**src/rtl/change_dispenser.sv**
```systemverilog
// rtl/change_dispenser.sv - greedy nickel/dime/quarter change dispenser
// Pays the owed amount one coin at a time with a mandatory low cycle between pulses.
module change_dispenser (
  input  logic       clk,
  input  logic       rst,
  input  logic       req_valid,
  input  logic [4:0] req_amount,
  output logic       req_ready,
  input  logic       hopper_ready,
  input  logic       nickel_empty,
  input  logic       dime_empty,
  input  logic       quarter_empty,
  output logic       nickel_out,
  output logic       dime_out,
  output logic       quarter_out,
  output logic [4:0] remaining,
  output logic       done,
  output logic       fault,
  input  logic       fault_clr,
  output logic [2:0] state_check
);

  typedef enum logic [2:0] {
    ST_IDLE   = 3'd0,
    ST_SELECT = 3'd1,
    ST_GAP    = 3'd2,
    ST_DONE   = 3'd3,
    ST_FAULT  = 3'd4
  } state_e;

  state_e     state_q, state_d;
  logic [4:0] rem_q, rem_d;
  logic [2:0] coin_q, coin_d;  // one-hot {quarter, dime, nickel}
  logic [2:0] pick;
  logic [4:0] pick_val;

  // Largest coin that fits and is stocked; an empty tube falls through to the next size.
  always_comb begin
    pick     = 3'b000;
    pick_val = 5'd0;
    if (!quarter_empty && rem_q >= 5'd5) begin
      pick     = 3'b100;
      pick_val = 5'd5;
    end else if (!dime_empty && rem_q >= 5'd2) begin
      pick     = 3'b010;
      pick_val = 5'd2;
    end else if (!nickel_empty && rem_q >= 5'd1) begin
      pick     = 3'b001;
      pick_val = 5'd1;
    end
  end

  always_comb begin
    state_d = state_q;
    rem_d   = rem_q;
    coin_d  = 3'b000;
    case (state_q)
      ST_IDLE: begin
        if (req_valid) begin
          rem_d   = req_amount;
          state_d = (req_amount == 5'd0) ? ST_DONE : ST_SELECT;
        end
      end
      ST_SELECT: begin
        if (pick == 3'b000) begin
          state_d = ST_FAULT;
        end else if (hopper_ready) begin
          coin_d  = pick;
          rem_d   = rem_q - pick_val;
          state_d = ST_GAP;
        end
      end
      ST_GAP:   state_d = (rem_q != 5'd0) ? ST_SELECT : ST_DONE;
      ST_DONE:  state_d = ST_IDLE;
      ST_FAULT: begin
        if (fault_clr) begin
          state_d = ST_IDLE;
          rem_d   = 5'd0;
        end
      end
      default:  state_d = ST_IDLE;
    endcase
  end

  always_ff @(posedge clk or negedge rst) begin
    if (!rst) begin
      state_q <= ST_IDLE;
      rem_q   <= 5'd0;
      coin_q  <= 3'b000;
    end else begin
      state_q <= state_d;
      rem_q   <= rem_d;
      coin_q  <= coin_d;
    end
  end

  assign req_ready   = (state_q == ST_IDLE);
  assign done        = (state_q == ST_DONE);
  assign fault       = (state_q == ST_FAULT);
  assign quarter_out = coin_q[2];
  assign dime_out    = coin_q[1];
  assign nickel_out  = coin_q[0];
  assign remaining   = rem_q;
  assign state_check = state_q;

endmodule
```
**config.mk**
```make
export PLATFORM = asap7
export DESIGN_NAME = change_dispenser
export DESIGN_NICKNAME = d
export VERILOG_FILES = /design/src/rtl/change_dispenser.sv
export SDC_FILE = /design/constraint.sdc
export NUM_CORES = 1
export LEC_CHECK = 0
export ABC_AREA = 1
export CAP_MARGIN = 20
export CORE_UTILIZATION = 45
export CORNER = BC
export CTS_CLUSTER_SIZE = 14
export DETAILED_ROUTE_END_ITERATION = 10
export DONT_BUFFER_PORTS = 1
export PLACE_DENSITY_LB_ADDON = 0.1
export SYNTH_ARGS = -nofsm -noshare
export SYNTH_HDL_FRONTEND = slang
export SYNTH_SLANG_ARGS = --single-unit
```
**constraint.sdc**
```tcl
# times in ps, capacitances in fF
create_clock -name clk -period 296 [get_ports clk]
set_input_delay 44.4 -clock clk [delete_from_list [all_inputs] [get_ports clk]]
set_output_delay 44.4 -clock clk [all_outputs]
set_load 0.5 [all_outputs]
```
**asap7_excerpts/config.mk**
```make
# Excerpt of asap7/config.mk
# The design's config.mk overrides what is set with ?=.
export DONT_USE_CELLS          = *x1p*_ASAP7* *xp*_ASAP7*
export DONT_USE_CELLS          += SDF* ICG*
export MIN_ROUTING_LAYER       ?= M2
export MIN_CLK_ROUTING_LAYER   ?= M4
export MAX_ROUTING_LAYER       ?= M7
```
**asap7_excerpts/tech.lef**
```lef
# Excerpt of asap7/lef/asap7_tech_1x_201209.lef
LAYER M2
  TYPE ROUTING ;
  DIRECTION HORIZONTAL ;
  WIDTH 0.018 ;
  PITCH 0.045 0.036 ;
END M2
LAYER M3
  TYPE ROUTING ;
  DIRECTION VERTICAL ;
  PITCH 0.036 ;
  WIDTH 0.018 ;
END M3
LAYER M4
  TYPE ROUTING ;
  DIRECTION HORIZONTAL ;
  PITCH 0.048 ;
  WIDTH 0.024 ;
END M4
LAYER M5
  TYPE ROUTING ;
  DIRECTION VERTICAL ;
  PITCH 0.048 ;
  WIDTH 0.024 ;
END M5
LAYER M6
  TYPE ROUTING ;
  DIRECTION HORIZONTAL ;
  PITCH 0.064 ;
  WIDTH 0.032 ;
END M6
LAYER M7
  TYPE ROUTING ;
  DIRECTION VERTICAL ;
  PITCH 0.064 ;
  WIDTH 0.032 ;
  TYPE ROUTING ;
  DIRECTION VERTICAL ;
END M7
# Excerpt of asap7/lef/asap7sc7p5t_28_R_1x_220121a.lef
SITE asap7sc7p5t
  CLASS CORE ;
  SIZE 0.054 BY 0.270 ;
END asap7sc7p5t
```
**asap7_excerpts/setRC.tcl**
```tcl
# Excerpt of asap7/setRC.tcl
# kohm/um and fF/um, for estimates until the routed wires are extracted.
set_layer_rc -layer M2 -resistance 4.62311E-02 -capacitance 1.84542E-01
set_layer_rc -layer M3 -resistance 3.63251E-02 -capacitance 1.53955E-01
set_layer_rc -layer M4 -resistance 2.03083E-02 -capacitance 1.89434E-01
set_layer_rc -layer M5 -resistance 1.93005E-02 -capacitance 1.71593E-01
set_layer_rc -layer M6 -resistance 1.18619E-02 -capacitance 1.76146E-01
set_layer_rc -layer M7 -resistance 1.25311E-02 -capacitance 1.47030E-01
set_wire_rc -signal -resistance 3.23151E-02 -capacitance 1.73323E-01
set_wire_rc -clock -resistance 5.13971E-02 -capacitance 1.44549E-01
```
**asap7_excerpts/cells.lib**
```liberty
/* Excerpt of the cell library that the flow read, with its values unchanged. It holds, for a
   selection of cell families, the type with the most instances after synthesis of the first run.
   Some cells of the worst setup path after layout of the first run are included. Some of that
   path's arcs have their delay table, with only the index points near the path's slews and loads.
   Of an arc's conditions, only those that set its delay on the path are kept. Further tables are
   examples, with their first few index points only. Units and nominal conditions, the same in each
   file, are given once. Other cells, attributes and tables are omitted. */
/* asap7/lib/NLDM/asap7sc7p5t_AO_RVT_FF_nldm_211120.lib.gz */
library (asap7sc7p5t_AO_RVT_FF_nldm_211120) {
  delay_model : table_lookup;
  capacitive_load_unit (1,ff);
  leakage_power_unit : "1pW";
  time_unit : "1ps";
  voltage_unit : "1V";
  nom_temperature : 0;
  nom_voltage : 0.77;
  operating_conditions (PVT_0P77V_0C) {
    process : 1;
    temperature : 0;
    voltage : 0.77;
  }
  lu_table_template (delay_template_7x7_x1) {
    variable_1 : input_net_transition;
    variable_2 : total_output_net_capacitance;
  }
  cell (AO21x1_ASAP7_75t_R) {
    area : 0.08748;
    pin (Y) {
      direction : output;
      function : "(A1 * A2) + (B)";
      timing () {
        related_pin : "B";
        timing_sense : positive_unate;
        timing_type : combinational;
        when : "(!A1 * A2)";
        cell_rise (delay_template_7x7_x1) {
          index_1 ("5, 10");
          index_2 ("0.72, 1.44, 2.88");
          values ( \
            "10.343, 12.4777, 16.3956", \
            "11.8318, 13.9384, 17.8686" \
          );
        }
      }
    }
    pin (A1) {
      direction : input;
      capacitance : 0.620008;
      rise_capacitance : 0.620008;
      fall_capacitance : 0.611597;
    }
    pin (A2) {
      direction : input;
      capacitance : 0.634173;
      rise_capacitance : 0.634173;
      fall_capacitance : 0.634001;
    }
    pin (B) {
      direction : input;
      capacitance : 0.634463;
      rise_capacitance : 0.626818;
      fall_capacitance : 0.634463;
    }
  }
  cell (AOI21x1_ASAP7_75t_R) {
    area : 0.11664;
    leakage_power () {
      value : 80.7926;
    }
    pin (Y) {
      direction : output;
      function : "(!A1 * !B) + (!A2 * !B)";
    }
    pin (A1) {
      direction : input;
      capacitance : 1.23979;
      rise_capacitance : 1.22328;
      fall_capacitance : 1.23979;
    }
    pin (A2) {
      direction : input;
      capacitance : 1.08977;
      rise_capacitance : 1.08884;
      fall_capacitance : 1.08977;
    }
    pin (B) {
      direction : input;
      capacitance : 1.24162;
      rise_capacitance : 1.24162;
      fall_capacitance : 1.23913;
    }
  }
}
/* asap7/lib/NLDM/asap7sc7p5t_INVBUF_RVT_FF_nldm_220122.lib.gz */
library (asap7sc7p5t_INVBUF_RVT_FF_nldm_211120) {
  lu_table_template (delay_template_7x7_x1) {
    variable_1 : input_net_transition;
    variable_2 : total_output_net_capacitance;
  }
  cell (INVx1_ASAP7_75t_R) {
    area : 0.04374;
    leakage_power () {
      value : 32.6162;
    }
    pin (Y) {
      direction : output;
      function : "!A";
      timing () {
        related_pin : "A";
        timing_sense : negative_unate;
        timing_type : combinational;
        cell_rise (delay_template_7x7_x1) {
          index_1 ("10, 20, 40");
          index_2 ("0.72, 1.44, 2.88, 5.76, 11.52");
          values ( \
            "6.61307, 8.77241, 12.5882, 20.1878, 35.2695", \
            "8.68634, 11.5546, 16.0743, 23.6779, 38.7117", \
            "11.5826, 15.3862, 21.4407, 30.6086, 45.8807" \
          );
        }
      }
    }
    pin (A) {
      direction : input;
      capacitance : 0.683716;
      rise_capacitance : 0.683678;
      fall_capacitance : 0.683716;
    }
  }
}
/* asap7/lib/NLDM/asap7sc7p5t_OA_RVT_FF_nldm_211120.lib.gz */
library (asap7sc7p5t_OA_RVT_FF_nldm_211120) {
  cell (OAI21x1_ASAP7_75t_R) {
    area : 0.11664;
    leakage_power () {
      value : 91.5746;
    }
    pin (Y) {
      direction : output;
      function : "(!A1 * !A2) + (!B)";
    }
    pin (A1) {
      direction : input;
      capacitance : 1.23921;
      rise_capacitance : 1.23921;
      fall_capacitance : 1.22492;
    }
    pin (A2) {
      direction : input;
      capacitance : 1.07892;
      rise_capacitance : 1.07761;
      fall_capacitance : 1.07892;
    }
    pin (B) {
      direction : input;
      capacitance : 1.37889;
      rise_capacitance : 1.37827;
      fall_capacitance : 1.37889;
    }
  }
}
/* asap7/lib/NLDM/asap7sc7p5t_SIMPLE_RVT_FF_nldm_211120.lib.gz */
library (asap7sc7p5t_SIMPLE_RVT_FF_nldm_250407) {
  lu_table_template (delay_template_7x7) {
    variable_1 : input_net_transition;
    variable_2 : total_output_net_capacitance;
  }
  cell (AND3x1_ASAP7_75t_R) {
    area : 0.08748;
    pin (Y) {
      direction : output;
      function : "(A * B * C)";
      timing () {
        related_pin : "C";
        timing_sense : positive_unate;
        timing_type : combinational;
        cell_rise (delay_template_7x7) {
          index_1 ("5, 10, 20");
          index_2 ("0.72, 1.44, 2.88");
          values ( \
            "17.1344, 19.7394, 24.1915", \
            "17.804, 20.4043, 24.8589", \
            "19.0026, 21.6116, 26.0782" \
          );
        }
      }
    }
    pin (A) {
      direction : input;
      capacitance : 0.653322;
      rise_capacitance : 0.652422;
      fall_capacitance : 0.653322;
    }
    pin (B) {
      direction : input;
      capacitance : 0.612447;
      rise_capacitance : 0.612447;
      fall_capacitance : 0.601276;
    }
    pin (C) {
      direction : input;
      capacitance : 0.645417;
      rise_capacitance : 0.645417;
      fall_capacitance : 0.633478;
    }
  }
  cell (FAx1_ASAP7_75t_R) {
    area : 0.20412;
    pin (CON) {
      direction : output;
      function : "(!A * !B) + (!A * !CI) + (!B * !CI)";
    }
    pin (SN) {
      direction : output;
      function : "(A * B * !CI) + (A * !B * CI) + (!A * B * CI) + (!A * !B * !CI)";
      timing () {
        related_pin : "CON";
        timing_sense : negative_unate;
        timing_type : combinational_fall;
        when : "(A * B * !CI)";
        cell_fall (delay_template_7x7) {
          index_1 ("40, 80, 160");
          index_2 ("0.72, 1.44");
          values ( \
            "13.8285, 17.8343", \
            "17.2182, 22.5335", \
            "21.0474, 28.0809" \
          );
        }
      }
    }
    pin (A) {
      direction : input;
      capacitance : 2.04328;
      rise_capacitance : 2.04328;
      fall_capacitance : 2.0414;
    }
    pin (B) {
      direction : input;
      capacitance : 2.24198;
      rise_capacitance : 2.23871;
      fall_capacitance : 2.24198;
    }
    pin (CI) {
      direction : input;
      capacitance : 1.65129;
      rise_capacitance : 1.64904;
      fall_capacitance : 1.65129;
    }
  }
  cell (NAND2x1_ASAP7_75t_R) {
    area : 0.08748;
    pin (Y) {
      direction : output;
      function : "(!A) + (!B)";
      timing () {
        related_pin : "A";
        timing_sense : negative_unate;
        timing_type : combinational;
        cell_rise (delay_template_7x7) {
          index_1 ("40, 80, 160");
          index_2 ("1.44, 2.88, 5.76");
          values ( \
            "19.5726, 24.8797, 33.49", \
            "26.6672, 33.6571, 44.9163", \
            "37.2873, 46.4897, 61.2265" \
          );
        }
      }
    }
    pin (A) {
      direction : input;
      capacitance : 1.07898;
      rise_capacitance : 1.07898;
      fall_capacitance : 1.04531;
    }
    pin (B) {
      direction : input;
      capacitance : 1.08055;
      rise_capacitance : 1.07894;
      fall_capacitance : 1.08055;
    }
  }
  cell (NOR2x1_ASAP7_75t_R) {
    area : 0.08748;
    cell_leakage_power : 45.8729;
    leakage_power () {
      value : 45.8729;
    }
    pin (Y) {
      direction : output;
      function : "(!A * !B)";
    }
    pin (A) {
      direction : input;
      capacitance : 1.08944;
      rise_capacitance : 1.05275;
      fall_capacitance : 1.08944;
    }
    pin (B) {
      direction : input;
      capacitance : 1.10419;
      rise_capacitance : 1.10419;
      fall_capacitance : 1.10223;
    }
  }
}
/* asap7/lib/NLDM/asap7sc7p5t_SEQ_RVT_FF_nldm_220123.lib */
library (asap7sc7p5t_SEQ_RVT_FF_nldm_220123) {
  lu_table_template (delay_template_7x7) {
    variable_1 : input_net_transition;
    variable_2 : total_output_net_capacitance;
  }
  power_lut_template (passive_power_template_7x1) {
    variable_1 : input_transition_time;
  }
  cell (DFFASRHQNx1_ASAP7_75t_R) {
    area : 0.37908;
    leakage_power () {
      value : 190.671;
    }
    pin (QN) {
      direction : output;
      function : "IQN";
      timing () {
        related_pin : "CLK";
        timing_sense : non_unate;
        timing_type : rising_edge;
        cell_fall (delay_template_7x7) {
          index_1 ("10, 20");
          index_2 ("5.76, 11.52, 23.04");
          values ( \
            "57.9249, 73.4601, 101.169", \
            "60.73, 76.2625, 103.966" \
          );
        }
      }
    }
    pin (CLK) {
      direction : input;
      capacitance : 0.503152;
      rise_capacitance : 0.503152;
      fall_capacitance : 0.502958;
      internal_power () {
        when : "(!D * !RESETN * !SETN * !QN)";
        rise_power (passive_power_template_7x1) {
          index_1 ("5, 10, 20");
          values ( \
            "0.3345, 0.32966, 0.324972" \
          );
        }
      }
    }
    pin (D) {
      direction : input;
      capacitance : 0.623429;
      rise_capacitance : 0.623429;
      fall_capacitance : 0.620511;
    }
    pin (RESETN) {
      direction : input;
      capacitance : 0.802909;
      rise_capacitance : 0.802909;
      fall_capacitance : 0.800303;
    }
    pin (SETN) {
      direction : input;
      capacitance : 1.16446;
      rise_capacitance : 1.16211;
      fall_capacitance : 1.16446;
    }
    ff (IQN,IQNN) {
      clear : "!SETN";
      clocked_on : "CLK";
      next_state : "!D";
      preset : "!RESETN";
    }
  }
}
```
# Yosys cells after proc, flatten, opt, wreduce, memory -nomap -nowiden

Index checks and enable logic that the tools add are counted.

Reduce and logical (&&, ||, !) cells: 13
Multiply operators: 0
$lt $le $gt $ge: 3
Multiplexer cells: 21
Bitwise gates (word level): 0
Add/subtract/negate cells: 1
Shifts and indexed selects: 0
Div/mod/pow operators: 0
Equal/unequal tests: 9

Operators by type and width:

| operator                                                           | count |
|---|---|
| two-way mux 3 bit                                                  | 9 |
| two-way mux 5 bit                                                  | 4 |
| one-hot mux 5 bit (3 select lines)                                 | 1 |
| one-hot mux 3 bit (4 select lines)                                 | 1 |
| two-way mux 2 bit                                                  | 4 |
| equality test 3 x 2 -> 1 bit (second input constant)               | 2 |
| zero test 3 bit                                                    | 2 |
| inequality test 2 bit (second input constant)                      | 3 |
| greater-or-equal comparator 5 x 1 -> 1 bit (second input constant) | 1 |
| greater-or-equal comparator 5 x 2 -> 1 bit (second input constant) | 1 |
| greater-or-equal comparator 5 x 3 -> 1 bit (second input constant) | 1 |
| zero test 5 bit                                                    | 1 |
| AND reduction 5 bit                                                | 1 |
| nonzero test 5 bit                                                 | 1 |
| subtractor 5 bit                                                   | 1 |
| equality test 3 x 1 -> 1 bit (second input constant)               | 1 |
| equality test 3 bit (second input constant)                        | 1 |
| logical AND 1 bit                                                  | 3 |
| zero test 1 bit                                                    | 3 |
| inequality test 3 bit (second input constant)                      | 1 |
| AND reduction 3 bit                                                | 1 |
| nonzero test 3 bit                                                 | 1 |
| two-way mux 1 bit                                                  | 2 |
| inequality test 2 x 1 -> 1 bit (second input constant)             | 1 |

Memories: 0
Bits in read-only memories: 0
Register bits after elaboration: 11
Logic and storage cells: 50
Bits of input ports: 13
Memory bits (writable): 0
Bits in latches: 0
Output and inout bits: 14

# Longest topological paths before layout

Gate-level depths: netlist of the first run.

Word-level depth: 9
Depth in mapped cells: 11
Mapped depth without buffers: 10

# Worst setup path before layout of the first run

No wires, ideal clock.

Path kind: register -> register
Start point: register rem_q[3], in the netlist remaining[3]
End point: register rem_q[1], in the netlist remaining[1]
Path buffers: 0
Slack: 53.5 ps
Arrival: 227.7 ps
Cell stages (with the launch flop): 10
Setup time: 14.8 ps
Required time: 281.2 ps
Period minus slack after synthesis: 242.5 ps
Cell sequence: DFFASRHQNx1 -> NAND2x1 -> OAI21x1 -> OAI21x1 -> NAND2x2 -> FAx1 -> INVx1 -> AO22x1 -> AND3x1 -> AO21x1

Longest elaborated chain between the ends: 9
Elaborated cells on any way between the ends: 19
Classes of those cells: 1 x add/sub; 3 x order compare; 1 x eq/ne; 9 x mux; 5 x reduce/logical

Ends and longest elaborated chain:

| element                                    | RTL line | text |
|---|---|---|
| start: declaration                         | 32       | `logic [4:0] rem_q, rem_d;` |
| start signal: assignment                   | 92       | `rem_q <= rem_d;` |
| greater-or-equal comparator 5 x 1 -> 1 bit | 47       | `end else if (!nickel_empty && rem_q >= 5'd1) begin` |
| logical AND 1 bit                          | 47       |  |
| two-way mux 1 bit                          | 47       |  |
| two-way mux 2 bit                          | 44       | `end else if (!dime_empty && rem_q >= 5'd2) begin` |
| two-way mux 3 bit                          | 41       | `if (!quarter_empty && rem_q >= 5'd5) begin` |
| subtractor 5 bit                           | 69       | `rem_d = rem_q - pick_val;` |
| two-way mux 5 bit                          | 67       | `end else if (hopper_ready) begin` |
| two-way mux 5 bit                          | 65       | `if (pick == 3'b000) begin` |
| one-hot mux 5 bit (3 select lines)         | 57       | `case (state_q)` |

Several ways; a longest one is shown, not always the timed one. The select of a mux whose other input is x is not followed.
A chain may end at the register's enable or synchronous reset.

# Worst setup path after layout of the first run

Start point: register rem_q[1], in the netlist remaining[1]
End point: register rem_q[1], in the netlist remaining[1]

Same word-level chain as after synthesis.

# Cells and area after synthesis of the first run, for the excerpt's cell types

Instances and area:

| library cell                  | count | area of all instances (um^2) |
|---|---|---|
| INVx1                         | 24    | 1.050 |
| DFFASRHQNx1                   | 11    | 4.170 |
| AOI21x1                       | 10    | 1.166 |
| NOR2x1                        | 10    | 0.875 |
| OAI21x1                       | 9     | 1.050 |
| NAND2x1                       | 9     | 0.787 |
| AND3x1                        | 6     | 0.525 |
| FAx1                          | 1     | 0.204 |
| AO21x1                        | 1     | 0.087 |
| types not in the excerpt (18) | 31    | 3.412 |
| all cells                     | 112   | 13.326 |

# Slew, load and delay along the final worst setup path of the first run

Loads are pin plus wire capacitance. Wire resistance can move a delay away from a plain table lookup.

Path kind: register -> register
Launch clock arrival: 30.5 ps

Arc by arc:

| library cell | timing arc | edge in and out | wire delay to the input (ps) | slew at the input (ps) | fanout | load capacitance (fF) | cell delay (ps) |
|---|---|---|---|---|---|---|---|
| DFFASRHQNx1  | CLK -> QN  | rise -> fall    | 0.0                          | 17.0                   | 5      | 5.79                  | 59.8 |
| NAND2x1      | A -> Y     | fall -> rise    | 0.3                          | 41.6                   | 2      | 2.32                  | 23.1 |
| OAI21x1      | A2 -> Y    | rise -> fall    | 0.2                          | 26.1                   | 3      | 2.49                  | 13.2 |
| INVx1        | A -> Y     | fall -> rise    | 0.2                          | 18.3                   | 5      | 6.84                  | 25.5 |
| NAND2x1      | A -> Y     | rise -> fall    | 0.9                          | 44.8                   | 3      | 4.92                  | 20.7 |
| FAx1         | B -> CON   | fall -> rise    | 0.4                          | 30.2                   | 2      | 1.92                  | 28.8 |
| FAx1         | CON -> SN  | rise -> fall    | 0.0                          | 40.3                   | 1      | 0.90                  | 14.8 |
| INVx1        | A -> Y     | fall -> rise    | 0.1                          | 27.4                   | 1      | 0.45                  | 8.5 |
| AO22x1       | A1 -> Y    | rise -> rise    | 0.0                          | 9.7                    | 1      | 0.69                  | 16.6 |
| AND3x1       | C -> Y     | rise -> rise    | 0.0                          | 10.0                   | 1      | 0.75                  | 17.9 |
| AO21x1       | B -> Y     | rise -> rise    | 0.1                          | 9.6                    | 1      | 0.68                  | 11.6 |

Arrival: 273.2 ps
Required time: 315.4 ps
Slack: 42.2 ps

==> results of run 1 <==
## layer usage
layer,track usage [%],vias to the layer above,share of wire [%]
M1,-,372,-
M2,12.5,501,41
M3,10.4,67,43
M4,2.61,18,11
M5,2.37,0,5.3
M6,0,0,0
M7,0,-,0
## flip-flops by register name, indices dropped and copies added, names as in the netlist
register	cells
remaining	5
coin_q	3
state_check	3
## report_power, final
part | switching (mW) | internal (mW) | leakage [nW]
clock | 0.0200 | 0.0179 | 0.174
sequential | 0.0270 | 0.0821 | 1.22
combinational | 0.198 | 0.129 | 5.49
total | 0.245 | 0.229 | 6.88
## worst max path at each step
| stage | to | slack [ps] | cells after the start |
|---|---|---|---|
| finish | remaining[1] | 42 | 9 |
| floorplan | remaining[1] | 53 | 9 |
| global placement | remaining[1] | 45 | 9 |
| CTS | remaining[1] | 41 | 9 |
| detailed placement | remaining[1] | 43 | 9 |
| global route | remaining[1] | 31 | 9 |
## kinds of logic after synthesis
kind of cell             count (synthesis)  synth area share, %
AND/OR/NAND/NOR                         38                 26.9
AO/OA/AOI/OAI                           30                 26.5
buffers and inverters                   29                 11.1
XOR/XNOR                                 2                 2.41
flip-flops                              11                 31.3
other                                    1                0.328
adder cells (fa/ha/maj)                  1                 1.53
## stage by stage
| step | utilization, % | setup slack (ps) |
|---|---|---|
| 5_1_grt | 54.5 | 31.4 |
| 3_5_place_dp | 53.2 | 43.2 |
| 3_3_place_gp | 53.2 | 45.3 |
| 4_1_cts | 54.5 | 41.1 |
| 2_1_floorplan | - | 53.5 |
| 6_report | 54.5 | 42.2 |
## worst max-delay path: stages, from the launching register on
cell and delay, ps:
DFFASRHQNx1 60, NAND2x1 23, OAI21x1 13, INVx1 26, NAND2x1 21, FAx1 44, INVx1 9, AO22x1 17
AND3x1 18, AO21x1 12
## cells in the mapped netlist, types with 4 or more instances
master and number:
INVx1 24, DFFASRHQNx1 11, AOI21x1 10, NOR2x1 10
NAND2x1 9, OAI21x1 9, AND2x2 6, AND3x1 6
OA21x2 4
## final cells by class
class	instances	share of cell area, %
timing repair buffer	3	1.64
tie	11	3.19
clock buffer	4	1.93
inverter	26	7.72
sequential	11	27.6
multi-input combinational	71	50.6
tap	38	7.34
==> impl_metrics.env, run 1 <==
export IMPL_finalInstanceArea_um2=15.1
export IMPL_postCtsHoldBufs=1
export IMPL_clock_skew_ps=2.47
export IMPL_synthFlopType="DFFASRHQNx1"
export IMPL_cts_buffers_inserted=3
export IMPL_die_area_um2=55.4
export IMPL_globalplace_congestion=0.527
export IMPL_synth_async_reset_ratio_pct=100
export IMPL_synth_ff_latch_count=11
export IMPL_vias_per_cell=5.84
export IMPL_routedWlPerCell_um=1.50
export IMPL_fmax_mhz=3940
export IMPL_dp_hpwl_um=209
export IMPL_cts_clk_slew_worst_paths_ps=17
export IMPL_m2_length_um=100
export IMPL_syn_instance_count=112
export IMPL_r2r_start="remaining[1]"
export IMPL_seq_area_frac_synth_pct=31.3
export IMPL_synth_distinct_cells=27
export IMPL_min_period_over_period_pct=85.7
export IMPL_routed_wl_m4_um=27
export IMPL_r2r_end="remaining[1]"
export IMPL_final_cell_mix="INVx1 (24), DFFASRHQNx1 (11), TIEHIx1 (11)"
export IMPL_grt_max_degree=12
export IMPL_num_rows=19
export IMPL_first_pass_iters=2
export IMPL_r2r_cells=9
export IMPL_grt_usage_pct=5.67
export IMPL_grt_pass1_vias=903
export IMPL_yosys_area_top_type_share_pct=31.3
export IMPL_path_class="reg2reg"
export IMPL_hold_violations=0
export IMPL_slew_headroom_pct=79.8
export IMPL_die_w_um=7.44
export IMPL_diodes=0
export IMPL_clock_path_buffers=2
export IMPL_critPathMaxFanout=5
export IMPL_num_io_pins=27
export IMPL_cp_startpoint="remaining[1]"
export IMPL_finalPower_mw=0.474
export IMPL_port_buffers=0
export IMPL_cp_start_kind="flip-flop"
export IMPL_vias=958
export IMPL_n_fill_cell=175
export IMPL_power_density_nw_per_um2=31400
export IMPL_tns_ps=0
export IMPL_grt_ovfl_total=0
export IMPL_reg2reg_slack_ps=42
export IMPL_root_buffer="BUFx2"
export IMPL_maxCapViolations=0
export IMPL_htreeDepth=1
export IMPL_hold_path_class="in2async"
export IMPL_postRouteAntennaNets=0
export IMPL_yosys_area_top_type="DFFASRHQNx1"
export IMPL_crit_required_ps=315
export IMPL_cts_resized=0
export IMPL_synth_area_um2=13.3
export IMPL_clk_latency_ps=31
export IMPL_die_h_um=7.44
export IMPL_multi_input_comb_area_um2=7.64
export IMPL_dp_cells=159
export IMPL_slew_viol_final=0
export IMPL_start_util_pct=48.1
export IMPL_place_area_um2=14.7
export IMPL_seq_area_um2=4.17
export IMPL_end_kind="flip-flop"
export IMPL_synth_warnings=1
export IMPL_area_growth_syn_to_layout_pct=13.3
export IMPL_avgSynthCellArea_um2=0.119
export IMPL_arrival_ps=273
export IMPL_worst_pin_slew_ps=64.8
export IMPL_drive_gt1_share_pct=19.0
export IMPL_final_common_cell="INVx1"
export IMPL_drc_errors=0
export IMPL_drt_initial_drc_count=13
export IMPL_clock_sinks=11
export IMPL_p_leak_nw=6.88
export IMPL_hold_slack_ps=13.7
export IMPL_fp_coreArea_um2=27.7
export IMPL_outcome="completed"
export IMPL_nNetsFinal=141
export IMPL_grt_first_pass_wirelength_um=412
export IMPL_grt_setup_unrepaired="no"
export IMPL_wl_m3_um=106
export IMPL_finalNonFillerCells=164
export IMPL_fin_crit_ps=254
export IMPL_peakVddDrop_v=0.0105
export IMPL_synth_area_leaders="DFFASRHQNx1 (31%), AOI21x1 (8.8%), INVx1 (7.9%), OAI21x1 (7.9%), NOR2x1 (6.6%)"
export IMPL_cts_tree="built"
export IMPL_cts_setup_buffers=0
export IMPL_setup_violations=0
export IMPL_routed_wl_um=246
Note: power is estimated with default switching activity, not from simulation.
==> run 2, diff against run 1 <==
--- a/config.mk
+++ b/config.mk
@@ -12,7 +12,7 @@
 export CTS_CLUSTER_SIZE = 14
 export DETAILED_ROUTE_END_ITERATION = 10
 export DONT_BUFFER_PORTS = 1
-export PLACE_DENSITY_LB_ADDON = 0.1
+export PLACE_DENSITY_LB_ADDON = 0.2
 export SYNTH_ARGS = -nofsm -noshare
 export SYNTH_HDL_FRONTEND = slang
 export SYNTH_SLANG_ARGS = --single-unit
==> run 2 against run 1 <==
Against the previous run: clock power fell by 1%; critical endpoint unchanged; flip-flop and latch count unchanged; core utilization decreased by 0.32 points; clock skew shrank 0.60 ps; largest power group unchanged; die area unchanged; critical path type unchanged; setup slack got worse by 6.6 ps.
==> impl_metrics.env, run 2 (synthesis gave the netlist of run 1 again) <==
export IMPL_outcome="completed"
export IMPL_start_util_pct=48.1
export IMPL_grt_first_pass_wirelength_um=409
export IMPL_finalNonFillerCells=163
export IMPL_cts_clk_slew_worst_paths_ps=16
export IMPL_clock_sinks=11
export IMPL_cp_depth=9
export IMPL_largest_reg_flops=5
export IMPL_grt_ovfl_total=0
export IMPL_crit_required_ps=314
export IMPL_hold_path_class="in2async"
export IMPL_grt_setup_unrepaired="no"
export IMPL_globalplace_congestion=0.490
export IMPL_dp_cells=158
export IMPL_vias_per_cell=5.92
export IMPL_drc_errors=0
export IMPL_fmax_mhz=3840
export IMPL_clk_latency_ps=30
export IMPL_hold_violations=0
export IMPL_root_buffer="BUFx2"
export IMPL_port_buffers=0
export IMPL_cpMaxStageDelayCell="DFFASRHQNx1"
export IMPL_fp_coreArea_um2=27.7
export IMPL_diodes=0
export IMPL_hold_slack_ps=14.7
export IMPL_final_common_cell="INVx1"
export IMPL_peakVddDrop_v=0.00982
export IMPL_postRouteAntennaNets=0
export IMPL_routedWlPerCell_um=1.53
export IMPL_cts_tree="built"
export IMPL_grt_pass1_vias=947
export IMPL_cts_setup_buffers=0
export IMPL_cts_buffers_inserted=3
export IMPL_fin_crit_ps=260
export IMPL_nNetsFinal=140
export IMPL_r2r_cells=9
export IMPL_first_pass_iters=2
export IMPL_path_cells="NAND2x1, OAI21x1, OAI21x1, NAND2x2, FAx1, INVx1, AO22x1, AND3x1, AO21x1"
export IMPL_die_area_um2=55.4
export IMPL_post_route_util_pct=54.2
export IMPL_routed_wl_um=249
export IMPL_maxCapViolations=0
export IMPL_die_h_um=7.44
export IMPL_cp_common_cell="OAI21x1"
export IMPL_dp_hpwl_um=211
export IMPL_critPathTopFamily="compound AO/OA/AOI/OAI gates"
export IMPL_cp_start_kind="flip-flop"
export IMPL_r2r_start="remaining[3]"
export IMPL_clock_skew_ps=1.86
export IMPL_grt_max_degree=12
export IMPL_cp_endpoint="remaining[1]"
export IMPL_critPathMaxStageDelay_ps=53
export IMPL_num_io_pins=27
export IMPL_min_period_over_period_pct=88.0
export IMPL_critPathMaxFanout=10
export IMPL_htreeDepth=1
export IMPL_tns_ps=0
export IMPL_arrival_ps=279
export IMPL_drt_initial_drc_count=7
export IMPL_r2r_end="remaining[1]"
export IMPL_slew_headroom_pct=77.3
export IMPL_slew_viol_final=0
export IMPL_cp_num_buf_inv=1
export IMPL_reg2reg_slack_ps=36
export IMPL_finalPower_mw=0.473
export IMPL_drive_gt1_share_pct=18.4
export IMPL_die_w_um=7.44
export IMPL_clock_path_buffers=2
export IMPL_path_class="reg2reg"
export IMPL_p_leak_nw=6.81
export IMPL_cts_resized=0
export IMPL_power_density_nw_per_um2=31500
export IMPL_vias=965
export IMPL_num_rows=19
export IMPL_area_growth_syn_to_layout_pct=12.7
export IMPL_grt_usage_pct=5.71
export IMPL_final_cell_mix="INVx1 (24), DFFASRHQNx1 (11), TIEHIx1 (11)"
export IMPL_setup_violations=0
export IMPL_end_kind="flip-flop"
export IMPL_postCtsHoldBufs=1
export IMPL_cp_startpoint="remaining[3]"
export IMPL_worst_pin_slew_ps=72.5
==> run 2: worst register-to-register path: cells and delay by family (launching register included) <==
kind	cells	stage delay [ps]
simple gates	3	55
flops	1	53
buf+inv	1	9
fa+ha+maj	1	33
compound gates	4	99
==> run 2: how the worst min path moves through the flow <==
| stage | startpoint | endpoint | slack (ps) | cells after the start |
|---|---|---|---|---|
| floorplan | rst | coin_q[0] | 27 | 0 |
| global placement | rst | coin_q[0] | 28 | 0 |
| detailed placement | rst | remaining[1] | 28 | 0 |
| CTS | req_amount[0] | remaining[0] | 15 | 2 |
| global route | req_amount[0] | remaining[0] | 14 | 2 |
| finish | rst | remaining[1] | 15 | 1 |
==> run 2: report_power, final <==
group	internal, mW	total, mW	switching (mW)
Sequential	0.0821	0.109	0.0267
Clock	0.0179	0.0374	0.0195
Combinational	0.127	0.326	0.199
==> run 2: layout make-up <==
class / count / area [µm²]
inverter: 26 / 1.17
timing repair buffer: 2 / 0.160
fill: 165 / 12.7
multi-input combinational: 71 / 7.64
sequential: 11 / 4.17
tie: 11 / 0.481
clock buffer: 4 / 0.292
tap: 38 / 1.11
==> run 2: metrics by stage <==
stage          setup slack [ps]  instance area [µm²]
6_report                   35.6                 15.0
2_1_floorplan              53.5                 13.8
3_5_place_dp               37.6                 14.7
5_1_grt                    23.9                 15.0
4_1_cts                    35.7                 15.0
3_3_place_gp               38.9                 14.7
==> run 2: routing by layer <==
| metal | GRT usage [%] | vias up | wire length (µm) |
|---|---|---|---|
| M7 | 0 | - | 0 |
| M6 | 0 | 0 | 0 |
| M5 | 2.00 | 0 | 11 |
| M4 | 2.32 | 17 | 22 |
| M3 | 11.7 | 56 | 123 |
| M2 | 11.8 | 522 | 91 |
| M1 | - | 370 | - |
==> run 3, diff against run 2 <==
--- a/config.mk
+++ b/config.mk
@@ -13,6 +13,7 @@
 export DETAILED_ROUTE_END_ITERATION = 10
 export DONT_BUFFER_PORTS = 1
 export PLACE_DENSITY_LB_ADDON = 0.2
+export SETUP_SLACK_MARGIN = 40.0
 export SYNTH_ARGS = -nofsm -noshare
 export SYNTH_HDL_FRONTEND = slang
 export SYNTH_SLANG_ARGS = --single-unit
==> run 3 against run 2 <==
Against the previous run: power up 4.3%; fmax rose by 6.7%; cell count increased by 4.3%; count of clock-buffer cells in the layout is the same; register-to-register slack better by 16 ps; final area increased by 4.2%; critical path type unchanged.
==> impl_metrics.env, run 3 (synthesis gave the netlist of run 1 again) <==
export IMPL_outcome="completed"
export IMPL_r2r_cells=10
export IMPL_reg2reg_slack_ps=52
export IMPL_cts_buffers_inserted=3
export IMPL_num_rows=19
export IMPL_vias_per_cell=5.89
export IMPL_place_area_um2=14.7
export IMPL_grt_pass1_vias=960
export IMPL_diodes=0
export IMPL_final_cell_mix="INVx1 (23), DFFASRHQNx1 (11), TIEHIx1 (11)"
export IMPL_n_fill_cell=164
export IMPL_p_sw_share_pct=50.7
export IMPL_cp_start_kind="flip-flop"
export IMPL_r2r_start="remaining[1]"
export IMPL_critPathMaxStageDelay_ps=55
export IMPL_drt_initial_drc_count=3
export IMPL_first_pass_iters=2
export IMPL_slew_headroom_pct=79.4
export IMPL_largest_reg_flops=5
export IMPL_postRouteAntennaNets=0
export IMPL_routedWlPerCell_um=1.51
export IMPL_clock_sinks=11
export IMPL_hold_slack_ps=14.2
export IMPL_die_area_um2=55.4
export IMPL_clock_path_buffers=2
export IMPL_htreeDepth=1
export IMPL_grt_usage_pct=5.80
export IMPL_maxCapViolations=0
export IMPL_seq_area_um2=4.17
export IMPL_arrival_ps=263
export IMPL_port_buffers=0
export IMPL_path_class="reg2reg"
export IMPL_area_growth_syn_to_layout_pct=17.4
export IMPL_p_clk_share_pct=7.6
export IMPL_drc_errors=0
export IMPL_globalplace_congestion=0.490
export IMPL_die_w_um=7.44
export IMPL_cp_common_cell="OAI21x1"
export IMPL_vias=1001
export IMPL_end_kind="flip-flop"
export IMPL_worst_pin_slew_ps=65.8
export IMPL_grt_max_degree=12
export IMPL_grt_ovfl_total=0
export IMPL_setup_violations=0
export IMPL_post_route_util_pct=56.5
export IMPL_fin_crit_ps=244
export IMPL_cts_tree="built"
export IMPL_hold_path_class="in2async"
export IMPL_die_h_um=7.44
export IMPL_nNetsFinal=147
export IMPL_slew_viol_final=0
export IMPL_tns_ps=0
export IMPL_fmax_mhz=4100
export IMPL_routed_wl_um=257
export IMPL_clk_latency_ps=30
export IMPL_fp_coreArea_um2=27.7
export IMPL_grt_first_pass_wirelength_um=416
export IMPL_multi_input_comb_area_um2=7.64
export IMPL_wl_m3_um=129
export IMPL_power_density_nw_per_um2=31500
export IMPL_final_common_cell="INVx1"
export IMPL_routed_wl_m4_um=22
export IMPL_internal_power_mw=0.243
export IMPL_root_buffer="BUFx2"
export IMPL_grt_setup_unrepaired="no"
export IMPL_cpMaxStageDelayCell="DFFASRHQNx1"
export IMPL_start_util_pct=48.1
export IMPL_drive_gt1_share_pct=23.5
export IMPL_path_cells="BUFx3, AOI21x1, OAI21x1, OAI21x1, NAND2x2, FAx1, INVx1, AO22x1, AND3x1, AO21x1"
export IMPL_m2_length_um=94
export IMPL_finalPower_mw=0.493
export IMPL_hold_violations=0
export IMPL_dp_hpwl_um=211
export IMPL_cts_clk_slew_worst_paths_ps=16
export IMPL_combPwrFrac_pct=70.9
export IMPL_p_switching_mw=0.250
export IMPL_min_period_over_period_pct=82.4
export IMPL_critPathMaxFanout=5
export IMPL_clock_skew_ps=1.91
export IMPL_peakVddDrop_v=0.0100
export IMPL_num_io_pins=27
export IMPL_r2r_end="remaining[1]"
export IMPL_finalInstanceArea_um2=15.6
export IMPL_crit_required_ps=315
export IMPL_power_frac_seq_pct=21.5
export IMPL_p_leak_nw=7.34
-- run 3: cell count changes in the layout (fill, tap and decap cells not counted), sizes merged --
| cell | before | now |
|---|---|---|
| BUF | 6 | 13 |
-- run 3: worst max-delay path by stage --
stage	start	end	slack, ps
6_report	remaining[1]	remaining[1]	52
5_1_grt	remaining[1]	remaining[1]	41
4_1_cts	remaining[1]	remaining[1]	46
3_5_place_dp	remaining[3]	remaining[1]	38
3_3_place_gp	remaining[3]	remaining[1]	39
2_1_floorplan	remaining[3]	remaining[1]	53
-- run 3: metal layers --
layer / vias to the layer above / track usage, % / part of all wire, %
M7: - / 0 / 0
M6: 0 / 0 / 0
M5: 0 / 2.00 / 4.3
M4: 17 / 2.32 / 8.6
M3: 51 / 12.0 / 50
M2: 549 / 11.9 / 37
M1: 384 / - / -
-- run 3: timing repair --
action | in CTS | in global routing
endpoints found under the setup margin | 1 | 1
setup buffers | 3 | 4
endpoints found under the hold margin | 11 | 0
pin swaps | 1 | 0
hold buffers | 1 | 0
gates resized for setup | 0 | 1
-- run 3: area by class of cell --
type | instances | share of cell area, %
tie | 11 | 3.08
timing repair buffer | 9 | 4.94
inverter | 26 | 7.55
clock buffer | 4 | 1.86
sequential | 11 | 26.7
tap | 38 | 7.08
multi-input combinational | 71 | 48.8
-- run 3: worst max-delay path: cells and delay by family, from the launching register on --
family	cells	cell delay (ps)
flops	1	55
simple gates	2	35
compound gates	5	80
fa+ha+maj	1	32
buf+inv	2	28
-- run 3: power groups by stage --
stage	sequential (mW)	clock (mW)	combinational, mW
2_1_floorplan	0.108	0	0.309
3_3_place_gp	0.110	0	0.324
3_5_place_dp	0.110	0	0.327
4_1_cts	0.109	0.0379	0.335
5_1_grt	0.107	0.0396	0.368
6_report	0.106	0.0375	0.350
-- run 3: metrics by stage --
stage	instances	setup slack (ps)
2_1_floorplan	122	53.5
3_3_place_gp	158	38.9
3_5_place_dp	158	37.6
4_1_cts	166	45.6
5_1_grt	170	41.1
6_report	170	52.1
